$ cat src/rtl/pow2_divider_seq.sv
// Sequential power-of-two divider: quotient = dividend >> floor(log2(divisor)), with the shift
// spread over cycles, optional round-half-up, divide-by-zero saturation and a non-pow2 flag.
module pow2_divider_seq #(
   parameter int unsigned DIVIDEND_WIDTH = 96,
   parameter int unsigned DIVISOR_WIDTH  = 32,
   parameter int unsigned SHIFT_STEP     = 8,
   parameter bit          SIGNED         = 1'b0
) (
   input  logic                      clk,
   input  logic                      rst,
   input  logic                      in_valid,
   output logic                      in_ready,
   input  logic [DIVIDEND_WIDTH-1:0] dividend,
   input  logic [DIVISOR_WIDTH-1:0]  divisor,
   input  logic                      round_mode,
   output logic                      out_valid,
   input  logic                      out_ready,
   output logic [DIVIDEND_WIDTH-1:0] quotient,
   output logic                      div_by_zero,
   output logic                      not_pow2
);

   localparam int unsigned DW = DIVIDEND_WIDTH;
   localparam int unsigned VW = DIVISOR_WIDTH;
   localparam int unsigned KW = (VW > 1) ? $clog2(VW) : 1;
   localparam int unsigned SW = $clog2(SHIFT_STEP + 1);
   localparam int unsigned CW = (KW > SW) ? KW : SW;
   localparam logic [CW-1:0] STEP = CW'(SHIFT_STEP);
   localparam logic [DW-1:0] MINNEG = DW'(1) << (DW - 1);
   localparam logic [DW-1:0] MAXPOS = ~MINNEG;

   typedef enum logic [1:0] {StIdle, StLog2, StShift, StDone} state_e;

   state_e          state;
   logic [DW-1:0]   work_q;
   logic [VW-1:0]   divisor_q;
   logic            round_q;
   logic [CW-1:0]   remaining_q;

   logic [CW-1:0]   k_val;
   logic            multi_bit;
   logic [CW-1:0]   step_amt;
   logic [DW-1:0]   shifted;
   logic [DW-1:0]   round_mask;
   logic            round_bit;
   logic [DW-1:0]   rounded;
   logic [DW-1:0]   sat;

   always_comb begin
      k_val = '0;
      for (int i = 0; i < int'(VW); i++) begin
         if (divisor_q[i]) k_val = CW'(i);
      end
      multi_bit = |(divisor_q & (divisor_q - VW'(1)));

      step_amt = (remaining_q > STEP) ? STEP : remaining_q;
      if (SIGNED) shifted = $signed(work_q) >>> step_amt;
      else        shifted = work_q >> step_amt;

      // Last bit shifted out in this step; only the final step's value matters for rounding.
      round_mask = DW'(1) << (step_amt - CW'(1));
      round_bit  = |(work_q & round_mask);
      rounded    = shifted + DW'(round_bit);

      if (SIGNED) sat = work_q[DW-1] ? MINNEG : MAXPOS;
      else        sat = '1;
   end

   always_ff @(posedge clk) begin
      if (rst) begin
         state       <= StIdle;
         in_ready    <= 1'b1;
         out_valid   <= 1'b0;
         quotient    <= '0;
         div_by_zero <= 1'b0;
         not_pow2    <= 1'b0;
         work_q      <= '0;
         divisor_q   <= '0;
         round_q     <= 1'b0;
         remaining_q <= '0;
      end else begin
         unique case (state)
            StIdle: begin
               if (in_valid) begin
                  work_q    <= dividend;
                  divisor_q <= divisor;
                  round_q   <= round_mode;
                  in_ready  <= 1'b0;
                  state     <= StLog2;
               end
            end
            StLog2: begin
               not_pow2    <= multi_bit;
               div_by_zero <= (divisor_q == '0);
               if (divisor_q == '0) begin
                  quotient  <= sat;
                  out_valid <= 1'b1;
                  state     <= StDone;
               end else if (k_val == '0) begin
                  quotient  <= work_q;
                  out_valid <= 1'b1;
                  state     <= StDone;
               end else begin
                  remaining_q <= k_val;
                  state       <= StShift;
               end
            end
            StShift: begin
               work_q      <= shifted;
               remaining_q <= remaining_q - step_amt;
               if (remaining_q == step_amt) begin
                  quotient  <= round_q ? rounded : shifted;
                  out_valid <= 1'b1;
                  state     <= StDone;
               end
            end
            StDone: begin
               if (out_ready) begin
                  out_valid <= 1'b0;
                  in_ready  <= 1'b1;
                  state     <= StIdle;
               end
            end
            default: state <= StIdle;
         endcase
      end
   end

endmodule

$ cat config.mk
export PLATFORM = asap7
export DESIGN_NAME = pow2_divider_seq
export DESIGN_NICKNAME = d
export VERILOG_FILES = /design/src/rtl/pow2_divider_seq.sv
export SDC_FILE = /design/constraint.sdc
export NUM_CORES = 1
export LEC_CHECK = 0
export BUFFER_PORTS_ARGS = -buffer_cell BUFx4_ASAP7_75t_R
export CORE_UTILIZATION = 44
export CORNER = BC
export CTS_CLUSTER_DIAMETER = 20
export CTS_CLUSTER_SIZE = 10
export DETAILED_ROUTE_END_ITERATION = 8
export GPL_TIMING_DRIVEN = 0
export PLACE_DENSITY_LB_ADDON = 0.3
export SLEW_MARGIN = 5
export SYNTH_ARGS = -nofsm -noshare
export SYNTH_HDL_FRONTEND = slang
export SYNTH_SLANG_ARGS = --single-unit
$ cat constraint.sdc
# times in ps, capacitances in fF
create_clock -name clk -period 955 [get_ports clk]
set_input_delay 95.5 -clock clk [delete_from_list [all_inputs] [get_ports clk]]
set_output_delay 95.5 -clock clk [all_outputs]
set_load 5 [all_outputs]
; Word-level counts from Yosys, hierarchy flattened
; Index checks and enable logic that the tools add are counted.
[op_classes]
n_addsub = 4
bitwise_logic = 2
n_reduce_logical = 16
n_eq_ne = 10
n_shift = 2
n_lt_le_gt_ge = 1
muxes = 56
[ops]
columns = op, n
row1 = $mux 96, 5
row2 = $pmux 96 s2, 2
row3 = $mux 5, 33
row4 = $add 96x1->96, 1
row5 = $and 96x96->96, 1
row6 = $reduce_or 96->1, 1
row7 = $shl 1x5->96 const A, 1
row8 = $shr 96x5->96, 1
row9 = $and 32x32->32, 1
row10 = $logic_not 32->1, 1
row11 = $reduce_or 32->1, 1
row12 = $sub 32x1->32 const B, 1
row13 = $reduce_and 3->1, 4
row14 = $ne 2x2->1 const B, 5
row15 = $pmux 5 s2, 1
row16 = $mux 1, 9
row17 = $pmux 2 s4, 1
row18 = $mux 2, 3
row19 = $reduce_bool 2->1, 3
row20 = $eq 5x5->1, 1
row21 = $gt 5x4->1 const B, 1
row22 = $logic_not 5->1, 1
row23 = $sub 5x1->5 const B, 1
row24 = $sub 5x5->5, 1
row25 = 9 further kinds, 11
[word_totals]
ff_bits = 236
in_bits = 133
output_inout_bits = 100

; Logic depth before layout (Yosys ltp)
; Gate-level depths: netlist of run 1.
[logic_depth]
word_depth = 35
depth_mapped = 16
mapped_depth_nobuf = 11

; Worst setup path before layout of run 1
; OpenSTA, ideal clock, no wires.
[synth_path]
path_kind = register to register
start = reg remaining_q[0]
end = reg quotient[52]
slack_ps = 571.1
path_buffers = 3
arrival_ps = 368.8
setup_time_ps = 15.1
stages_incl_launch_ff = 15
required_time_ps = 939.9
cell_sequence = DFFHQNx1 > INVx2 > BUFx2 > BUFx2 > OR4x1 > AND3x1 > AOI22x1 > OA211x2 > AND5x1 > AND4x1 > AND3x4 > BUFx4f > AO211x2 > OA21x2 > OA21x2
[synth_via]
elab_chain_len = 10
word_cells_on_any_way = 14
[synth_lines]
columns = item, line
row1 = start: declaration, 38  ; logic [CW-1:0] remaining_q;
row2 = start signal: assignment, 104  ; remaining_q <= k_val;
row3 = start signal: assignment, 110  ; remaining_q <= remaining_q - step_amt;
row4 = $gt 5x4->1, 56  ; step_amt = (remaining_q > STEP) ? STEP : remaining_q;
row5 = $mux 5, 56
row6 = $sub 5x1->5, 61  ; round_mask = DW'(1) << (step_amt - CW'(1));
row7 = $shl 1x5->96, 61
row8 = $and 96x96->96, 62  ; round_bit = |(work_q & round_mask);
row9 = $reduce_or 96->1, 62
row10 = $add 96x1->96, 63  ; rounded = shifted + DW'(round_bit);
row11 = $mux 96, 112  ; quotient <= round_q ? rounded : shifted;
row12 = $mux 96, 111  ; if (remaining_q == step_amt) begin
row13 = $pmux 96 s2, 82  ; unique case (state)
row14 = end signal: assignment, 96  ; quotient <= sat;
row15 = end signal: assignment, 100  ; quotient <= work_q;
row16 = end signal: assignment, 112
row17 = end: declaration, 18  ; output logic [DIVIDEND_WIDTH-1:0] quotient,
; Several ways; a longest one is shown, not always the timed one. The select of a mux whose other input is x is not followed.
; A chain may end at the register's enable or synchronous reset.

; Final worst setup path of run 1
; Ends and elaborated chain as after synthesis.

==> run metrics, run 1 <==
status completed; final setup margin between 400 and 500 ps; P&R area growth vs syn 12.7%; critical path depth 14; Yosys top cell area share 22.0%; Port Buffers between 200 and 250; CTS Buffer Depth 3; GRT overflow 0; M4 wire len roughly 2800 um; Synth area leaders DFFHQNx1, OA211x2, AO21x1, AO221x1, BUFx2; WL M3 around 5700 um; post-route setup TNS 0 ps; CP bufs+invs 4; f_max 2.12 GHz; CTS resizes 0; Clock H-tree levels 1; initial core utilization 44.4%; Die Span X approximately 29 um; required time of the critical path between 1000 and 1500 ps; fin crit period 471 ps; top-level port count 233; share of cells above drive strength 1 between 30% and 40%; Worst VDD drop 2.65 mV; DR pass1 iterations 7; CTS tree built; most area-hungry cell type in the Yosys netlist DFFHQNx1; Rows 98; RSZ-0062 raised after global routing false; WS Path Type register to register; cells on worst reg2reg path 14; vias in the first global route between 20k and 30k; DRC Markers 0; post-synthesis adder-cell area fraction 0.168%; initial DRC count ~1.3k; first-pass GRT wire length 18500 um; hold path depth 1; Post-CTS Setup Bufs 0; CTS Root Cell BUFx8; clock slew at reported path FFs around 9 ps; FFs w/ async S/R, synth 0%; Sinks on Clock Net roughly 240; overall routed net length roughly 14000 um; most frequent cell after synthesis INVx1; Hold Vio Cnt, Final 0; Place WS approximately 500 ps; Synth top cells by count INVx1, DFFHQNx1, BUFx2, AO21x1, OA211x2; DR vias/cell ~10; Main synth FF type DFFHQNx1; worst skew pair latency around 80 ps; Antenna Nets Post-Route 0; post-route insts no fill between 3k and 4k; Final Max Tran Viols 0; Pleak around 220 nW; CP max stage delay 58 ps; post-synthesis xor/xnor area fraction under 10%; hold crit path type register to register; Final Setup Violations 0; final period utilization ~50%; Final GP Congestion about 0.74; skew final roughly 13 ps; Top delay family on crit path compound AO/OA/AOI/OAI gates; Synth Net Count between 2k and 3k; pwr/cell area 6520 nW/um2; simple-gate share of the synthesized area 24.6%; Via Count about 33k; most frequent CP cell AO21x1; worst slew pin tran a little over 90 ps; Crit-path slowest cell AND5x1; largest family of logic cells by synthesized area compound AO/OA/AOI/OAI gates; Slew Limit Headroom a little under three quarters; critical path startpoint category register; Yosys warning total 1; Synth Area per Inst 0.116 um2; Num CTS Buffers 27; Post-DP Area about 340 um2; CP arrival approximately 540 ps; core footprint 703 um2; post-synthesis sequential area ratio about 22%; final instance area roughly 350 um2; Yosys reg bits 236; area of the mapped netlist between 300 and 400 um2; CP Max Fanout 10; largest net degree at the start of global routing 15; Compound-Gate Fraction of Synth Area roughly two fifths; GRT Overall Usage 18.8%; placed cells between 3k and 4k; Mapped Cells between 2k and 3k; final antenna diode count 0; dpl hpwl between 10000 and 15000 um; Die Span Y around 29 um; Max-Cap Viols 0; Crit. End Element register; DIE AREA between 800 and 900 um2; M2 Wirelength roughly 3800 um; per-cell routed wire length ~4.3 um; crit-path cells INVx2 -> BUFx2 -> BUFx2 -> AO21x1 -> AO21x1 -> AO21x1 -> AOI221x1 -> AND5x1 -> AND4x1 -> AND3x4 -> BUFx4f -> AO211x2 -> OA21x2 -> OA21x2; Final Net Count around 3.1k; Synth cell types 50; hold-fix buffers at CTS 0
-- final timing paths --
kind / end / slack [ps] / startpoint
hold reg to reg: quotient[42] / 36 / quotient[42]
setup reg to reg: quotient[52] / 484 / remaining_q[0]
hold / removal: quotient[42] / 36 / quotient[42]
setup / recovery: quotient[52] / 484 / remaining_q[0]
-- metrics by stage --
stage / total power, mW / util, % / hold WS (ps)
2_1_floorplan: 1.55 / - / 34.0
3_3_place_gp: 1.82 / 48.8 / 35.7
3_5_place_dp: 1.83 / 48.8 / 35.6
4_1_cts: 2.24 / 50.0 / 36.1
5_1_grt: 2.31 / 50.0 / 37.2
6_report: 2.30 / 50.0 / 36.2
-- registers in the layout, indices dropped and copies added, names as in the netlist --
| register | flops |
|---|---|
| remaining_q | 5 |
| round_q | 1 |
| divisor_q | 32 |
| div_by_zero | 1 |
| work_q | 96 |
| out_valid | 1 |
| in_ready | 1 |
| state | 2 |
| quotient | 96 |
| not_pow2 | 1 |
-- power breakdown --
part / leakage (nW) / internal [mW] / switching [mW]
Clock: 8.60 / 0.252 / 0.169
Sequential: 38.3 / 0.461 / 0.0608
Combinational: 176 / 0.556 / 0.796
-- per-layer routing --
layer,track usage (%),part of all wire [%]
M2,38.6,28
M3,34.7,42
M4,10.6,21
M5,9.14,8.9
M6,0.0525,0.40
M7,0.258,0.16
-- area by class of cell --
| cell class | count | area, um2 |
|---|---|---|
| clock buffer | 27 | 8.22 |
| clock inverter | 2 | 0.510 |
| buffer | 263 | 20.1 |
| fill | 3607 | 351 |
| sequential | 236 | 68.8 |
| inverter | 270 | 11.9 |
| multi-input combinational | 1929 | 211 |
| tap | 246 | 7.17 |
| timing repair buffer | 232 | 23.7 |
-- worst reg2reg max path, stage by stage (launching register included) --
cell      delay [ps]
DFFHQNx1          54
INVx2             21
BUFx2             27
BUFx2             29
AO21x1            21
AO21x1            15
AO21x1            20
AOI221x1          41
AND5x1            60
AND4x1            55
AND3x4            33
BUFx4f            24
AO211x2           27
OA21x2            16
OA21x2            15
-- cells in the final DEF (no fill, tap or decap), types with 4 or more instances in the layout --
master / count
AO221x1: 115
NAND2x1: 181
NAND3x1: 23
AOI22x1: 17
AND3x1: 123
AOI211x1: 20
AOI221x1: 27
OR3x1: 109
OR5x1: 8
DFFHQNx1: 236
OAI22x1: 20
AND5x1: 25
NOR2x1: 68
OA21x2: 154
AND2x2: 118
AND4x1: 73
AO21x1: 223
MAJx2: 4
INVx1: 268
AO32x1: 91
BUFx16f: 24
BUFx4: 232
OR2x2: 33
AO22x1: 19
NOR3x1: 7
OAI21x1: 42
OA22x2: 38
OA221x2: 5
OA211x2: 221
BUFx2: 227
XNOR2x2: 27
AND2x4: 4
OR4x1: 34
OA31x2: 11
BUFx3: 28
AOI21x1: 68
BUFx6f: 6
-- kinds of logic after synthesis --
logic type,after synthesis
compound gates,1082
xor+xnor,30
fa+ha+maj,4
buf+inv,533
flops,236
simple gates,813
(Power assumes the default switching activity.)
==> run 2, diff against run 1 <==
- clock period: 955 -> 450 ps (I/O delays scaled with it)
==> run 2 against run 1 <==
Setup slack lost 480 ps. Flip-flop and latch count is the same. Register-to-register slack lost 480 ps. Largest power group unchanged. Clock-buffer cell count is the same. Worst hold slack lost 34 ps. Non-clock buffer count grew 67. Critical endpoint is now quotient[85]. Die area is the same. First-iteration DRC count shrank 1.2%. Utilization grew 0.72 points. Cell count grew 2.1%.
==> run metrics, run 2 (synthesis results as in run 1) <==
Max-Cap Viols 0 (unchanged); CP arrival 518 ps (-18 ps); worst skew pair latency 83 ps (about the same); Slew Limit Headroom 75.6% (+4.2 points); Place WS -4.91 ps (-505 ps); overall routed net length 13700 um (+0.30%); CP Max Fanout 10 (unchanged); CTS tree built; Rows 98 (unchanged); GRT Overall Usage 18.9% (+0.058 points); WL M3 5800 um (+0.85%); placed cells 3176 (unchanged); hold worst-path end work_q[77]; top-level port count 233 (unchanged); clock slew at reported path FFs 10 ps (about the same); Hold WS 1.70 ps (-34.5 ps); DR vias/cell 10.2 (-0.86%); first-pass GRT wire length 18600 um (+0.41%); Via Count 33.2k (+1.2%); CTS Root Cell BUFx8; commonest non-fill, non-tap cells in the layout BUFx2, INVx1, DFFHQNx1; core footprint 703 um2 (unchanged); skew final 13.4 ps (+0.596 ps); M4 wire len 2780 um (-1.4%); critical path startpoint category register; Crit. End Element register; Worst VDD drop 5.66 mV (+110%); f_max 2.23 GHz (+5.3%); final setup margin 2.23 ps (-481 ps); dpl hpwl 11000 um (unchanged); vias in the first global route 27.5k (+1.1%); fin crit period 448 ps (-23.7 ps); Antenna Nets Post-Route 0 (unchanged); Port Buffers 232 (unchanged); Die Span X 28.6 um (unchanged); share of cells above drive strength 1 40.7% (+1.4 points); Design Power 4.89 mW (+110%); status completed; cells on worst reg2reg path 14 (unchanged); hold crit path type primary input to register; RSZ-0062 raised after global routing false; CTS Buffer Depth 3 (unchanged); initial core utilization 44.4% (unchanged); P&R area growth vs syn 14.3%; worst slew pin tran 78.1 ps (-13.5 ps); r2r startpoint remaining_q[4]; commonest non-fill, non-tap cell in the layout BUFx2; required time of the critical path 520 ps (-500 ps); post-route insts no fill 3272 (+2.1%); Final Max Tran Viols 0 (unchanged); Hold Vio Cnt, Final 0 (unchanged); pwr/cell area 13700 nW/um2 (+110%); per-cell routed wire length 4.19 um (-1.8%); min-delay src dividend[77]; largest net degree at the start of global routing 15 (unchanged); flop2flop setup slack 2 ps (-481 ps); DRC Markers 0 (unchanged); Pleak 225 nW (+1.4%); final antenna diode count 0 (unchanged); Clock H-tree levels 1 (unchanged); WS Path Type register to register; biggest regs quotient (96), work_q (96), divisor_q (32); initial DRC count 1300 (-1.2%); Num CTS Buffers 27 (unchanged); final period utilization 99.5% (+50 points); Final GP Congestion 0.742 (unchanged); M2 Wirelength 3850 um (+1.3%); hold path depth 3 (+2); DIE AREA 820 um2 (unchanged); GRT overflow 0 (unchanged); Sinks on Clock Net 236 (unchanged); Die Span Y 28.6 um (unchanged); DR pass1 iterations 6 (-1); Final Setup Violations 0 (unchanged); Final Net Count 3159 (+2.2%); r2r endpoint quotient[85]
[run 2: how the worst max path moves through the flow]
stage	from	to	slack [ps]	cells past startpoint
CTS	remaining_q[0]	quotient[52]	5	14
global route	remaining_q[4]	quotient[92]	4	14
global placement	remaining_q[0]	quotient[52]	-4	14
detailed placement	remaining_q[0]	quotient[52]	-5	14
floorplan	remaining_q[0]	quotient[52]	66	14
finish	remaining_q[4]	quotient[85]	2	14
[run 2: per-stage QoR]
step | util, % | cell area [um2] | TNS (ps)
floorplan | - | 312 | 0
global placement | 48.8 | 343 | -8.52
detailed placement | 48.8 | 343 | -13.1
CTS | 50.7 | 357 | 0
global route | 50.8 | 357 | 0
finish | 50.8 | 357 | 0
[run 2: routing by layer]
metal,up-vias,global-route usage [%],part of all wire (%)
M7,-,0.258,0.18
M6,15,0.0525,0.34
M5,66,9.12,8.8
M4,1016,10.5,20
M3,4717,34.9,42
M2,16694,38.6,28
M1,10733,-,-
[run 2: critical path, cell delays in order (launching register included)]
cell and delay, ps:
DFFHQNx1 38, BUFx6f 18, NAND2x1 11, BUFx3 23, BUFx2 30, BUFx3 27, BUFx2 32, BUFx2 35
AOI21x1 19, AND4x1 24, AND5x1 52, AND4x1 44, AND2x4 24, AO221x1 32, AOI21x1 12
[run 2: timing repair]
item	4_1_cts	5_1_grt
setup buffers	1	0
gates cloned	0	0
hold buffers	66	0
gates resized for setup	0	2
endpoints found under the hold margin	57	0
endpoints found under the setup margin	1	9
[run 2: layout make-up]
type	instances	area, um2
plain buffers	263	20.1
clock buffers	27	8.22
clock inverters	2	0.510
fillers	3562	346
inverters	270	11.9
multi-input cells	1929	212
flip-flops and latches	236	68.8
well taps	246	7.17
repair buffers	299	28.6
[run 2: report_power, final]
part | internal, mW | switching (mW) | leakage [nW] | total (mW)
clock network | 0.535 | 0.358 | 8.60 | 0.893
logic | 1.19 | 1.70 | 179 | 2.89
registers | 0.979 | 0.129 | 38.3 | 1.11
total | 2.71 | 2.18 | 225 | 4.89
